## config.mk

```make
export PLATFORM = ihp-sg13g2
export DESIGN_NAME = ctrl_pipe
export DESIGN_NICKNAME = d
export VERILOG_FILES = /design/src/rtl/ctrl_pkg.sv /design/src/rtl/hazard_unit.sv /design/src/rtl/ctrl_pipe.sv
export SDC_FILE = /design/constraint.sdc
export NUM_CORES = 1
export LEC_CHECK = 0
export ABC_AREA = 0
export BUFFER_PORTS_ARGS = -buffer_cell sg13g2_buf_2
export CORE_MARGIN = 20
export CORE_UTILIZATION = 50
export CTS_CLUSTER_SIZE = 8
export DETAILED_ROUTE_END_ITERATION = 8
export PLACE_DENSITY = 0.86
export SETUP_SLACK_MARGIN = 0.5
export SYNTH_ARGS = -nofsm -noshare
export SYNTH_HDL_FRONTEND = slang
export SYNTH_SLANG_ARGS = --single-unit
```

## constraint.sdc

```tcl
create_clock -name clk -period 3.8 [get_ports clk]
set_input_delay 0.19 -clock clk [delete_from_list [all_inputs] [get_ports clk]]
set_output_delay 0.19 -clock clk [all_outputs]
set_load 0.005 [all_outputs]
```

## src/rtl/ctrl_pkg.sv

```systemverilog
// rtl/ctrl_pkg.sv - shared types and constants for the MIPS control pipeline
package ctrl_pkg;

  localparam int PKG_REG_W   = 5;
  localparam int PKG_ALUOP_W = 2;

  // Main decoder opcodes
  localparam logic [5:0] OP_RTYPE = 6'b000000;
  localparam logic [5:0] OP_LW    = 6'b100011;
  localparam logic [5:0] OP_SW    = 6'b101011;
  localparam logic [5:0] OP_BEQ   = 6'b000100;

  // ALUOp encodings driven by the main decoder
  localparam logic [PKG_ALUOP_W-1:0] ALUOP_ADD   = 2'b00;
  localparam logic [PKG_ALUOP_W-1:0] ALUOP_SUB   = 2'b01;
  localparam logic [PKG_ALUOP_W-1:0] ALUOP_FUNCT = 2'b10;

  typedef struct packed {
    logic                   valid;
    logic                   reg_dst;
    logic                   branch;
    logic                   mem_read;
    logic                   mem_to_reg;
    logic                   mem_write;
    logic                   alu_src;
    logic                   reg_write;
    logic [PKG_ALUOP_W-1:0] alu_op;
    logic [PKG_REG_W-1:0]   rt;
    logic [PKG_REG_W-1:0]   rd;
  } id_ex_t;

  typedef struct packed {
    logic                 valid;
    logic                 branch;
    logic                 mem_read;
    logic                 mem_write;
    logic                 mem_to_reg;
    logic                 reg_write;
    logic [PKG_REG_W-1:0] dest;
  } ex_mem_t;

  typedef struct packed {
    logic                 valid;
    logic                 mem_to_reg;
    logic                 reg_write;
    logic [PKG_REG_W-1:0] dest;
  } mem_wb_t;

  localparam id_ex_t  ID_EX_BUBBLE  = '0;
  localparam ex_mem_t EX_MEM_BUBBLE = '0;
  localparam mem_wb_t MEM_WB_BUBBLE = '0;

  // Destination register chosen in EX; non-writing instructions carry 0
  function automatic logic [PKG_REG_W-1:0] ex_dest(input id_ex_t s);
    logic [PKG_REG_W-1:0] d;
    d = '0;
    if (s.reg_write) d = s.reg_dst ? s.rd : s.rt;
    return d;
  endfunction

endpackage

```

## src/rtl/hazard_unit.sv

```systemverilog
// rtl/hazard_unit.sv - raw load-use hazard detect between ID and EX
module hazard_unit #(
  parameter int REG_W = 5
) (
  input  logic             id_valid,
  input  logic [REG_W-1:0] id_rs,
  input  logic [REG_W-1:0] id_rt,
  input  logic             ex_valid,
  input  logic             ex_mem_read,
  input  logic [REG_W-1:0] ex_rt,
  output logic             load_use
);

  // A load in EX whose target feeds the ID instruction; $0 never creates a dependency
  always_comb begin
    load_use = 1'b0;
    if (id_valid && ex_valid && ex_mem_read && (ex_rt != '0))
      load_use = (ex_rt == id_rs) || (ex_rt == id_rt);
  end

endmodule

```

## src/rtl/ctrl_pipe.sv

```systemverilog
// rtl/ctrl_pipe.sv - ID/EX, EX/MEM, MEM/WB control registers with hazard and flush handling
module ctrl_pipe
  import ctrl_pkg::*;
#(
  parameter int REG_W   = PKG_REG_W,
  parameter int ALUOP_W = PKG_ALUOP_W,
  parameter int CNT_W   = 16
) (
  input  logic               clk,
  input  logic               reset,
  input  logic               id_valid,
  input  logic               id_reg_dst,
  input  logic               id_branch,
  input  logic               id_mem_read,
  input  logic               id_mem_to_reg,
  input  logic               id_mem_write,
  input  logic               id_alu_src,
  input  logic               id_reg_write,
  input  logic [ALUOP_W-1:0] id_alu_op,
  input  logic [REG_W-1:0]   id_rs,
  input  logic [REG_W-1:0]   id_rt,
  input  logic [REG_W-1:0]   id_rd,
  input  logic               branch_taken,
  output logic               stall,
  output logic               flush_ifid,
  output logic               ex_valid,
  output logic               ex_reg_dst,
  output logic               ex_alu_src,
  output logic [ALUOP_W-1:0] ex_alu_op,
  output logic [REG_W-1:0]   ex_rt,
  output logic [REG_W-1:0]   ex_rd,
  output logic               mem_valid,
  output logic               mem_branch,
  output logic               mem_mem_read,
  output logic               mem_mem_write,
  output logic [REG_W-1:0]   mem_dest,
  output logic               wb_valid,
  output logic               wb_mem_to_reg,
  output logic               wb_reg_write,
  output logic [REG_W-1:0]   wb_dest,
  output logic [CNT_W-1:0]   stall_count,
  output logic [CNT_W-1:0]   flush_count
);

  id_ex_t  ex_q,  ex_d;
  ex_mem_t mem_q, mem_d;
  mem_wb_t wb_q,  wb_d;
  logic    load_use;
  logic    taken;

  hazard_unit #(.REG_W(REG_W)) u_hazard (
    .id_valid    (id_valid),
    .id_rs       (id_rs),
    .id_rt       (id_rt),
    .ex_valid    (ex_q.valid),
    .ex_mem_read (ex_q.mem_read),
    .ex_rt       (ex_q.rt),
    .load_use    (load_use)
  );

  // A taken beq in MEM squashes younger work, so it overrides any stall
  assign taken      = mem_q.valid & mem_q.branch & branch_taken;
  assign flush_ifid = taken;
  assign stall      = load_use & ~taken;

  // Next contents of each stage register; bubbles are all-zero
  always_comb begin
    ex_d  = ID_EX_BUBBLE;
    mem_d = EX_MEM_BUBBLE;
    wb_d  = MEM_WB_BUBBLE;

    if (id_valid && !load_use && !taken) begin
      ex_d.valid      = 1'b1;
      // RegDst/MemtoReg are don't-care without RegWrite; gate them to a clean 0
      ex_d.reg_dst    = id_reg_dst & id_reg_write;
      ex_d.mem_to_reg = id_mem_to_reg & id_reg_write;
      ex_d.branch     = id_branch;
      ex_d.mem_read   = id_mem_read;
      ex_d.mem_write  = id_mem_write;
      ex_d.alu_src    = id_alu_src;
      ex_d.reg_write  = id_reg_write;
      ex_d.alu_op     = id_alu_op;
      ex_d.rt         = id_rt;
      ex_d.rd         = id_rd;
    end

    if (ex_q.valid && !taken) begin
      mem_d.valid      = 1'b1;
      mem_d.branch     = ex_q.branch;
      mem_d.mem_read   = ex_q.mem_read;
      mem_d.mem_write  = ex_q.mem_write;
      mem_d.mem_to_reg = ex_q.mem_to_reg;
      mem_d.reg_write  = ex_q.reg_write;
      mem_d.dest       = ex_dest(ex_q);
    end

    if (mem_q.valid) begin
      wb_d.valid      = 1'b1;
      wb_d.mem_to_reg = mem_q.mem_to_reg;
      wb_d.reg_write  = mem_q.reg_write;
      wb_d.dest       = mem_q.dest;
    end
  end

  // Stage registers advance every cycle; reset drops everything in flight
  always_ff @(posedge clk) begin
    if (reset) begin
      ex_q  <= ID_EX_BUBBLE;
      mem_q <= EX_MEM_BUBBLE;
      wb_q  <= MEM_WB_BUBBLE;
    end else begin
      ex_q  <= ex_d;
      mem_q <= mem_d;
      wb_q  <= wb_d;
    end
  end

  // Saturating event counters; they stick at all-ones rather than wrap
  always_ff @(posedge clk) begin
    if (reset) begin
      stall_count <= '0;
      flush_count <= '0;
    end else begin
      if (stall && (stall_count != {CNT_W{1'b1}}))
        stall_count <= stall_count + CNT_W'(1);
      if (taken && (flush_count != {CNT_W{1'b1}}))
        flush_count <= flush_count + CNT_W'(1);
    end
  end

  assign ex_valid      = ex_q.valid;
  assign ex_reg_dst    = ex_q.reg_dst;
  assign ex_alu_src    = ex_q.alu_src;
  assign ex_alu_op     = ex_q.alu_op;
  assign ex_rt         = ex_q.rt;
  assign ex_rd         = ex_q.rd;
  assign mem_valid     = mem_q.valid;
  assign mem_branch    = mem_q.branch;
  assign mem_mem_read  = mem_q.mem_read;
  assign mem_mem_write = mem_q.mem_write;
  assign mem_dest      = mem_q.dest;
  assign wb_valid      = wb_q.valid;
  assign wb_mem_to_reg = wb_q.mem_to_reg;
  assign wb_reg_write  = wb_q.reg_write;
  assign wb_dest       = wb_q.dest;

endmodule

```

==> impl_metrics.env, run 1 <==
export IMPL_die_h_um=147
export IMPL_ant_nets=0
export IMPL_die_area_sq_mm=0.0217
export IMPL_clock_sinks=71
export IMPL_timing_rr_start="ex_rt[4]"
export IMPL_detailroute_via_count=2474
export IMPL_slowest_delay_ps=350
export IMPL_max_clock_path_buffers=2
export IMPL_slew_headroom=0.837
export IMPL_violations="max-fanout violations"
export IMPL_worst_path_max_delay_cell="sg13g2_dlygate4sd3_1"
export IMPL_worstHoldEndpoint="ex_rd[2]"
export IMPL_grt_remaining_overflow=0
export IMPL_routed_wire_length_per_instance_um=22.5
export IMPL_r2r_worst_path_cells=8
export IMPL_top_level_ports=94
export IMPL_first_iteration_detailed_routing_drc_count=158
export IMPL_max_cap_violations=0
export IMPL_dpl_hpwl_um=8560
export IMPL_maxClockFrequency_mhz=589
export IMPL_hold_viol_final=0
export IMPL_crit_path_max_fanout=8
export IMPL_initial_antenna_violation_count=0
export IMPL_finalWirelength_um=11000
export IMPL_critical_path_top_cell_by_count="sg13g2_buf_1"
export IMPL_layout_commonest_cell="sg13g2_buf_2"
export IMPL_power_per_cell_area_mw_per_mm2=212
export IMPL_worstPathRequired_ps=4010
export IMPL_setup_tns_final_ps=0
export IMPL_drc=0
export IMPL_finalCritPeriodShare=0.447
export IMPL_setup_worst_path_end_class="flip-flop"
export IMPL_timing_critical_path_cells="dlygate4sd3_1 > buf_2 > xor2_1 > nor3_1 > a22oi_1 > nor2_1 > nor4_1 > buf_1 > buf_1 > and2_1"
export IMPL_tritoncts="built"
export IMPL_final_setup_skew_ps=3.79
export IMPL_clock_latency_at_the_later_pin_of_the_worst_skew_pair_ps=330
export IMPL_postSynthAreaPerCell_sq_um=18.8
export IMPL_min_path_cells=2
export IMPL_regArea_sq_mm=0.00348
export IMPL_tapcell_inserted=0
export IMPL_grt_pass1_wl_um=16600
export IMPL_worst_ep_arrival_time_ps=1910
export IMPL_fin_hold_ws_ps=15.1
export IMPL_grt_max_degree=17
export IMPL_start_kind="input pin"
export IMPL_finalSetupViolations=0
export IMPL_final_cell_mix="93 x sg13g2_buf_2, 71 x sg13g2_dfrbpq_1, 71 x sg13g2_tiehi"
export IMPL_timing_final_crit_period_ps=1700
export IMPL_global_route_usage_total=0.0706
export IMPL_placement_rows=27
export IMPL_least_margin_pin_slew_ps=409
export IMPL_drv_fanout=1
export IMPL_clkSlewWorstSetupHoldPaths_ps=30
export IMPL_viasPerCell=5.06
export IMPL_grt_setup_unrepaired="false"
export IMPL_post_cts_setup_buffers=0
export IMPL_cts_made_buffers=17
export IMPL_timing_hold_worst_class="in -> reg"
export IMPL_share_of_post_route_cells_with_drive_strength_above_1=0.229
export IMPL_path_type_of_the_worst_setup_path="in -> reg"
export IMPL_leakage_nw=255
export IMPL_slew_viols_final=0
export IMPL_worst_hold_startpoint="id_rd[2]"
export IMPL_via_count_of_the_first_global_routing_pass=2503
export IMPL_synth_sequential_area_ratio=0.605
export IMPL_run_status="finished with violations"
export IMPL_yosys_warnings=1
export IMPL_synth_cell_area_sq_mm=0.00575
export IMPL_gpl_final_weighted_congestion=0.531
export IMPL_clock_tree_root_buffer_cell="sg13g2_buf_4"
export IMPL_insertedDiodeCount=0
export IMPL_yosys_register_bits=71
export IMPL_finalNetCount=510
export IMPL_syn2layout_area_growth_pct=31.4
export IMPL_chipWidth_um=147
export IMPL_core_area_sq_mm=0.0109
export IMPL_synthesis_instances=306
export IMPL_biggestRegsByFlops="flush_count x16, stall_count x16"
export IMPL_reg2reg_to="ex_rd[0]"
export IMPL_irDropWorstVdd_mv=1.41
export IMPL_multiInputGateArea_sq_mm=0.00196
export IMPL_synth_lib_cells_used_distinct=28
export IMPL_pre_repair_dr_iteration_count=4
export IMPL_htreeDepth=4
export IMPL_floorplan_initialDensity=0.526
export IMPL_setup_reg_to_reg_worst_slack_ps=2120
export IMPL_buffer_ports_inserted=93
export IMPL_n_fill_cell=515
-- repair_timing --
item | in CTS | in global routing
hold buffers | 4 | 7
endpoints found under the hold margin | 4 | 7
resized for setup | 0 | 0
-- worst max-delay path, delay by kind of cell --
family | cells | cell delay (ps)
buffers and inverters | 4 | 850
AND/OR/NAND/NOR | 4 | 620
XOR/XNOR | 1 | 130
AO/OA/AOI/OAI | 1 | 130
-- metal layers --
| layer | routed length [um] | up-vias | global-route usage |
|---|---|---|---|
| Metal4 | 415 | 2 | 0.00471 |
| Metal5 | 5 | - | 0 |
| Metal2 | 6430 | 1067 | 0.192 |
| Metal3 | 4150 | 69 | 0.0981 |
| Metal1 | - | 1336 | - |
-- where the power goes --
group	switching [mW]	internal (mW)
Clock	0.198	0.324
Sequential	0.00408	1.02
Combinational	0.0284	0.0260
Total	0.230	1.37
-- Yosys cell counts --
library cell,n,share of area
sg13g2_dfrbpq_1,71,0.60
sg13g2_nor2_1,43,0.054
sg13g2_and2_1,30,0.047
sg13g2_buf_1,24,0.030
sg13g2_xnor2_1,18,0.045
sg13g2_xor2_1,17,0.043
sg13g2_nor3_1,15,0.024
sg13g2_nor4_1,13,0.025
sg13g2_nand2_1,11,0.014
sg13g2_inv_1,10,0.0095
sg13g2_nand3_1,10,0.016
sg13g2_a21oi_1,9,0.014
sg13g2_nor2b_1,8,0.013
sg13g2_nand4_1,7,0.013
sg13g2_and3_1,4,0.0088
sg13g2_a21o_1,2,0.0044
sg13g2_buf_2,2,0.0032
sg13g2_buf_8,2,0.0082
sg13g2_a221oi_1,1,0.0025
sg13g2_a22oi_1,1,0.0019
sg13g2_buf_4,1,0.0025
sg13g2_nor3_2,1,0.0028
sg13g2_nor4_2,1,0.0038
sg13g2_o21ai_1,1,0.0016
sg13g2_or2_1,1,0.0016
sg13g2_or3_1,1,0.0022
sg13g2_or4_1,1,0.0025
sg13g2_tiehi,1,0.0013
-- kinds of logic (layout without fill, tap and decap cells) --
kind of cell,after synthesis,in the layout,synth area share
other cells,1,71,0.00126
flops,71,71,0.605
simple gates,146,146,0.227
buf+inv,39,152,0.0536
compound gates,14,14,0.0246
xor+xnor,35,35,0.0884
-- cell type report --
type | count | share of cell area
sequential | 71 | 0.460
clock inverter | 9 | 0.00648
inverter | 10 | 0.00720
multi-input combinational | 195 | 0.259
timing repair buffer | 116 | 0.147
clock buffer | 17 | 0.0519
tie | 71 | 0.0682
-- stage by stage --
stage               utilization  power, mW  setup slack, ps  std cells  cell area (sq um)
global placement          0.635       1.08             2190        452               6930
CTS                       0.681       1.60             2140        482               7440
finish                    0.692       1.60             2100        489               7560
floorplan                     -       1.06             2550        376               6260
detailed placement        0.635       1.08             2110        452               6930
global route              0.692       1.65             1980        489               7560
-- worst max-delay path by stage --
stage | slack, ps | to | cells past startpoint | from
6_report | 2100 | ex_rd[0] | 10 | id_rt[4]
5_1_grt | 1980 | ex_rd[1] | 8 | ex_rt[4]
4_1_cts | 2140 | ex_rd[2] | 8 | ex_rt[4]
3_3_place_gp | 2190 | ex_rd[0] | 7 | ex_rt[2]
2_1_floorplan | 2550 | stall_count[10] | 7 | stall_count[3]
3_5_place_dp | 2110 | ex_rd[2] | 7 | ex_rt[2]
Power figures use the tool's default switching activity.
==> inputs of run 2 (changes only) <==
--- a/config.mk
+++ b/config.mk
@@ -8,7 +8,7 @@
 export ABC_AREA = 0
 export BUFFER_PORTS_ARGS = -buffer_cell sg13g2_buf_2
 export CORE_MARGIN = 20
-export CORE_UTILIZATION = 50
+export CORE_UTILIZATION = 48
 export CTS_CLUSTER_SIZE = 8
 export DETAILED_ROUTE_END_ITERATION = 8
 export PLACE_DENSITY = 0.86
==> constraint.sdc (replaced) <==
create_clock -name clk -period 1.35 [get_ports clk]
set_input_delay 0.0675 -clock clk [delete_from_list [all_inputs] [get_ports clk]]
set_output_delay 0.0675 -clock clk [all_outputs]
set_load 0.005 [all_outputs]
==> run 2 against run 1 <==
Effect of this change: global-route usage up 1.3 points; critical path depth shrank 1; design area grew 21%; largest power group unchanged; the run ends with max-fanout violations, negative setup slack unresolved; critical path type is now reg -> reg; sequential power increased to 2.8 times the previous value; die area increased by 3.0%; clock skew rose by 7.2 ps; utilization rose by 10 points; register-to-register slack worse by 2100 ps; clock power grew to 3.0 times the previous value; critical endpoint is now stall_count[5]; combinational power rose to 4.2 times the previous value; routed wire length rose by 38%.
==> impl_metrics.env, run 2 (synthesis gave the netlist of run 1 again) <==
export IMPL_grt_remaining_overflow=0
export IMPL_syn2layout_area_growth_pct=58.7
export IMPL_placement_rows=28
export IMPL_clock_sinks=71
export IMPL_worst_ep_arrival_time_ps=1560
export IMPL_htreeDepth=4
export IMPL_run_status="finished with violations"
export IMPL_global_route_usage_total=0.0835
export IMPL_pre_cts_ws_ps=36.8
export IMPL_timing_hold_worst_class="in -> reg"
export IMPL_start_kind="flip-flop"
export IMPL_worst_path_max_delay_cell="sg13g2_dfrbpq_2"
export IMPL_grt_max_degree=17
export IMPL_drc=0
export IMPL_n_fill_cell=422
export IMPL_gpl_final_weighted_congestion=0.520
export IMPL_final_cell_mix="118 x sg13g2_buf_2, 71 x sg13g2_tiehi, 61 x sg13g2_buf_1"
export IMPL_clkSlewWorstSetupHoldPaths_ps=30
export IMPL_final_setup_skew_ps=11.0
export IMPL_critical_path_top_cell_by_count="sg13g2_buf_8"
export IMPL_finalWirelength_um=15200
export IMPL_clock_tree_root_buffer_cell="sg13g2_buf_4"
export IMPL_tritoncts="built"
export IMPL_clock_latency_at_the_later_pin_of_the_worst_skew_pair_ps=330
export IMPL_leakage_nw=233
export IMPL_drv_fanout=1
export IMPL_crit_path_max_fanout=5
export IMPL_buffer_ports_inserted=93
export IMPL_top_level_ports=94
export IMPL_biggestRegsByFlops="flush_count x16, stall_count x16"
export IMPL_slowest_delay_ps=220
export IMPL_final_critical_path_setup_slack_ps=-7.31
export IMPL_finalSetupViolations=1
export IMPL_routed_wire_length_per_instance_um=25.6
export IMPL_max_clock_path_buffers=2
export IMPL_viasPerCell=5.15
export IMPL_violations="max-fanout violations, negative setup slack"
export IMPL_cpLargestDelayFamily="simple AND/OR/NAND/NOR gates"
export IMPL_core_area_sq_mm=0.0115
export IMPL_share_of_post_route_cells_with_drive_strength_above_1=0.400
export IMPL_path_type_of_the_worst_setup_path="reg -> reg"
export IMPL_detailroute_via_count=3054
export IMPL_slew_headroom=0.909
export IMPL_setup_worst_path_end_class="flip-flop"
export IMPL_timing_critical_path_cells="xor2_1 > nor3_2 > a22oi_1 > buf_4 > buf_8 > buf_8 > nor4_2 > xnor2_1 > nor2_1"
export IMPL_timing_final_crit_period_ps=1360
export IMPL_die_area_sq_mm=0.0223
export IMPL_path_buf_inv=3
export IMPL_maxClockFrequency_mhz=737
export IMPL_ant_nets=0
export IMPL_power_per_cell_area_mw_per_mm2=513
export IMPL_initial_antenna_violation_count=0
export IMPL_pre_repair_dr_iteration_count=4
export IMPL_worstPathRequired_ps=1560
export IMPL_finalCritPeriodShare=1.01
export IMPL_first_iteration_detailed_routing_drc_count=222
export IMPL_cts_made_buffers=17
export IMPL_irDropWorstVdd_mv=8.05
export IMPL_finalNetCount=608
export IMPL_floorplan_initialDensity=0.499
export IMPL_insertedDiodeCount=0
export IMPL_grt_setup_unrepaired="true"
export IMPL_hold_viol_final=0
export IMPL_dpl_hpwl_um=8810
export IMPL_layout_commonest_cell="sg13g2_buf_2"
export IMPL_via_count_of_the_first_global_routing_pass=2994
export IMPL_max_cap_violations=0
export IMPL_tapcell_inserted=0
export IMPL_chipWidth_um=149
export IMPL_slew_viols_final=0
export IMPL_grt_pass1_wl_um=20300
export IMPL_die_h_um=149
export IMPL_least_margin_pin_slew_ps=229
export IMPL_setup_tns_final_ps=-7.31
run 2: final timing paths:
path,startpoint,end,slack [ps],cells past startpoint
worst max-delay path,ex_rt[1],stall_count[5],-7,9
worst min-delay path,reset,mem_valid,70,3
worst max register to register,ex_rt[1],stall_count[5],-7,9
worst min register to register,mem_q[6],wb_mem_to_reg,260,1
run 2: final cells by class:
type | instances | area [sq um] | area share
clock inverters | 9 | 49.0 | 0.00537
multi-input cells | 195 | 2290 | 0.250
repair buffers | 214 | 2260 | 0.247
inverters | 10 | 54.4 | 0.00596
clock buffers | 23 | 435 | 0.0477
tie cells | 71 | 515 | 0.0565
flip-flops and latches | 71 | 3530 | 0.387
run 2: through the flow:
stage                     instance area (sq um)  total power [mW]  cells   util  hold slack (ps)
after detailed placement                   7170              3.05    473  0.622              220
final                                      9130              4.68    593  0.791             67.2
after CTS                                  8650              4.65    566  0.750             41.7
after global placement                     7170              3.05    473  0.622              218
after floorplan                            6330              2.99    376      -              154
after global routing                       9130              4.82    593  0.791             51.6
run 2: routing by layer:
layer | vias to the layer above | wire length (um) | share of wire | GRT usage
Metal2 | 1416 | 8920 | 0.59 | 0.239
Metal3 | 100 | 5540 | 0.37 | 0.111
Metal5 | - | 0 | 0 | 0
Metal1 | 1538 | - | - | -
Metal4 | 0 | 704 | 0.046 | 0
run 2: repair_timing:
item | in CTS | in global routing
setup buffers | 41 | 27
endpoints found under the hold margin | 21 | 0
gates resized for setup | 66 | 53
endpoints found under the setup margin | 66 | 83
pin swaps | 69 | 53
hold buffers | 20 | 0
run 2: worst min-delay path, cell delays in order:
cell and delay (ps):
sg13g2_buf_2 120, sg13g2_nor3_2 70, sg13g2_buf_2 90
run 2: where the power goes:
part / internal, mW / switching (mW)
Combinational: 0.118 / 0.112
Clock: 0.962 / 0.599
Sequential: 2.88 / 0.0118
Total: 3.96 / 0.723
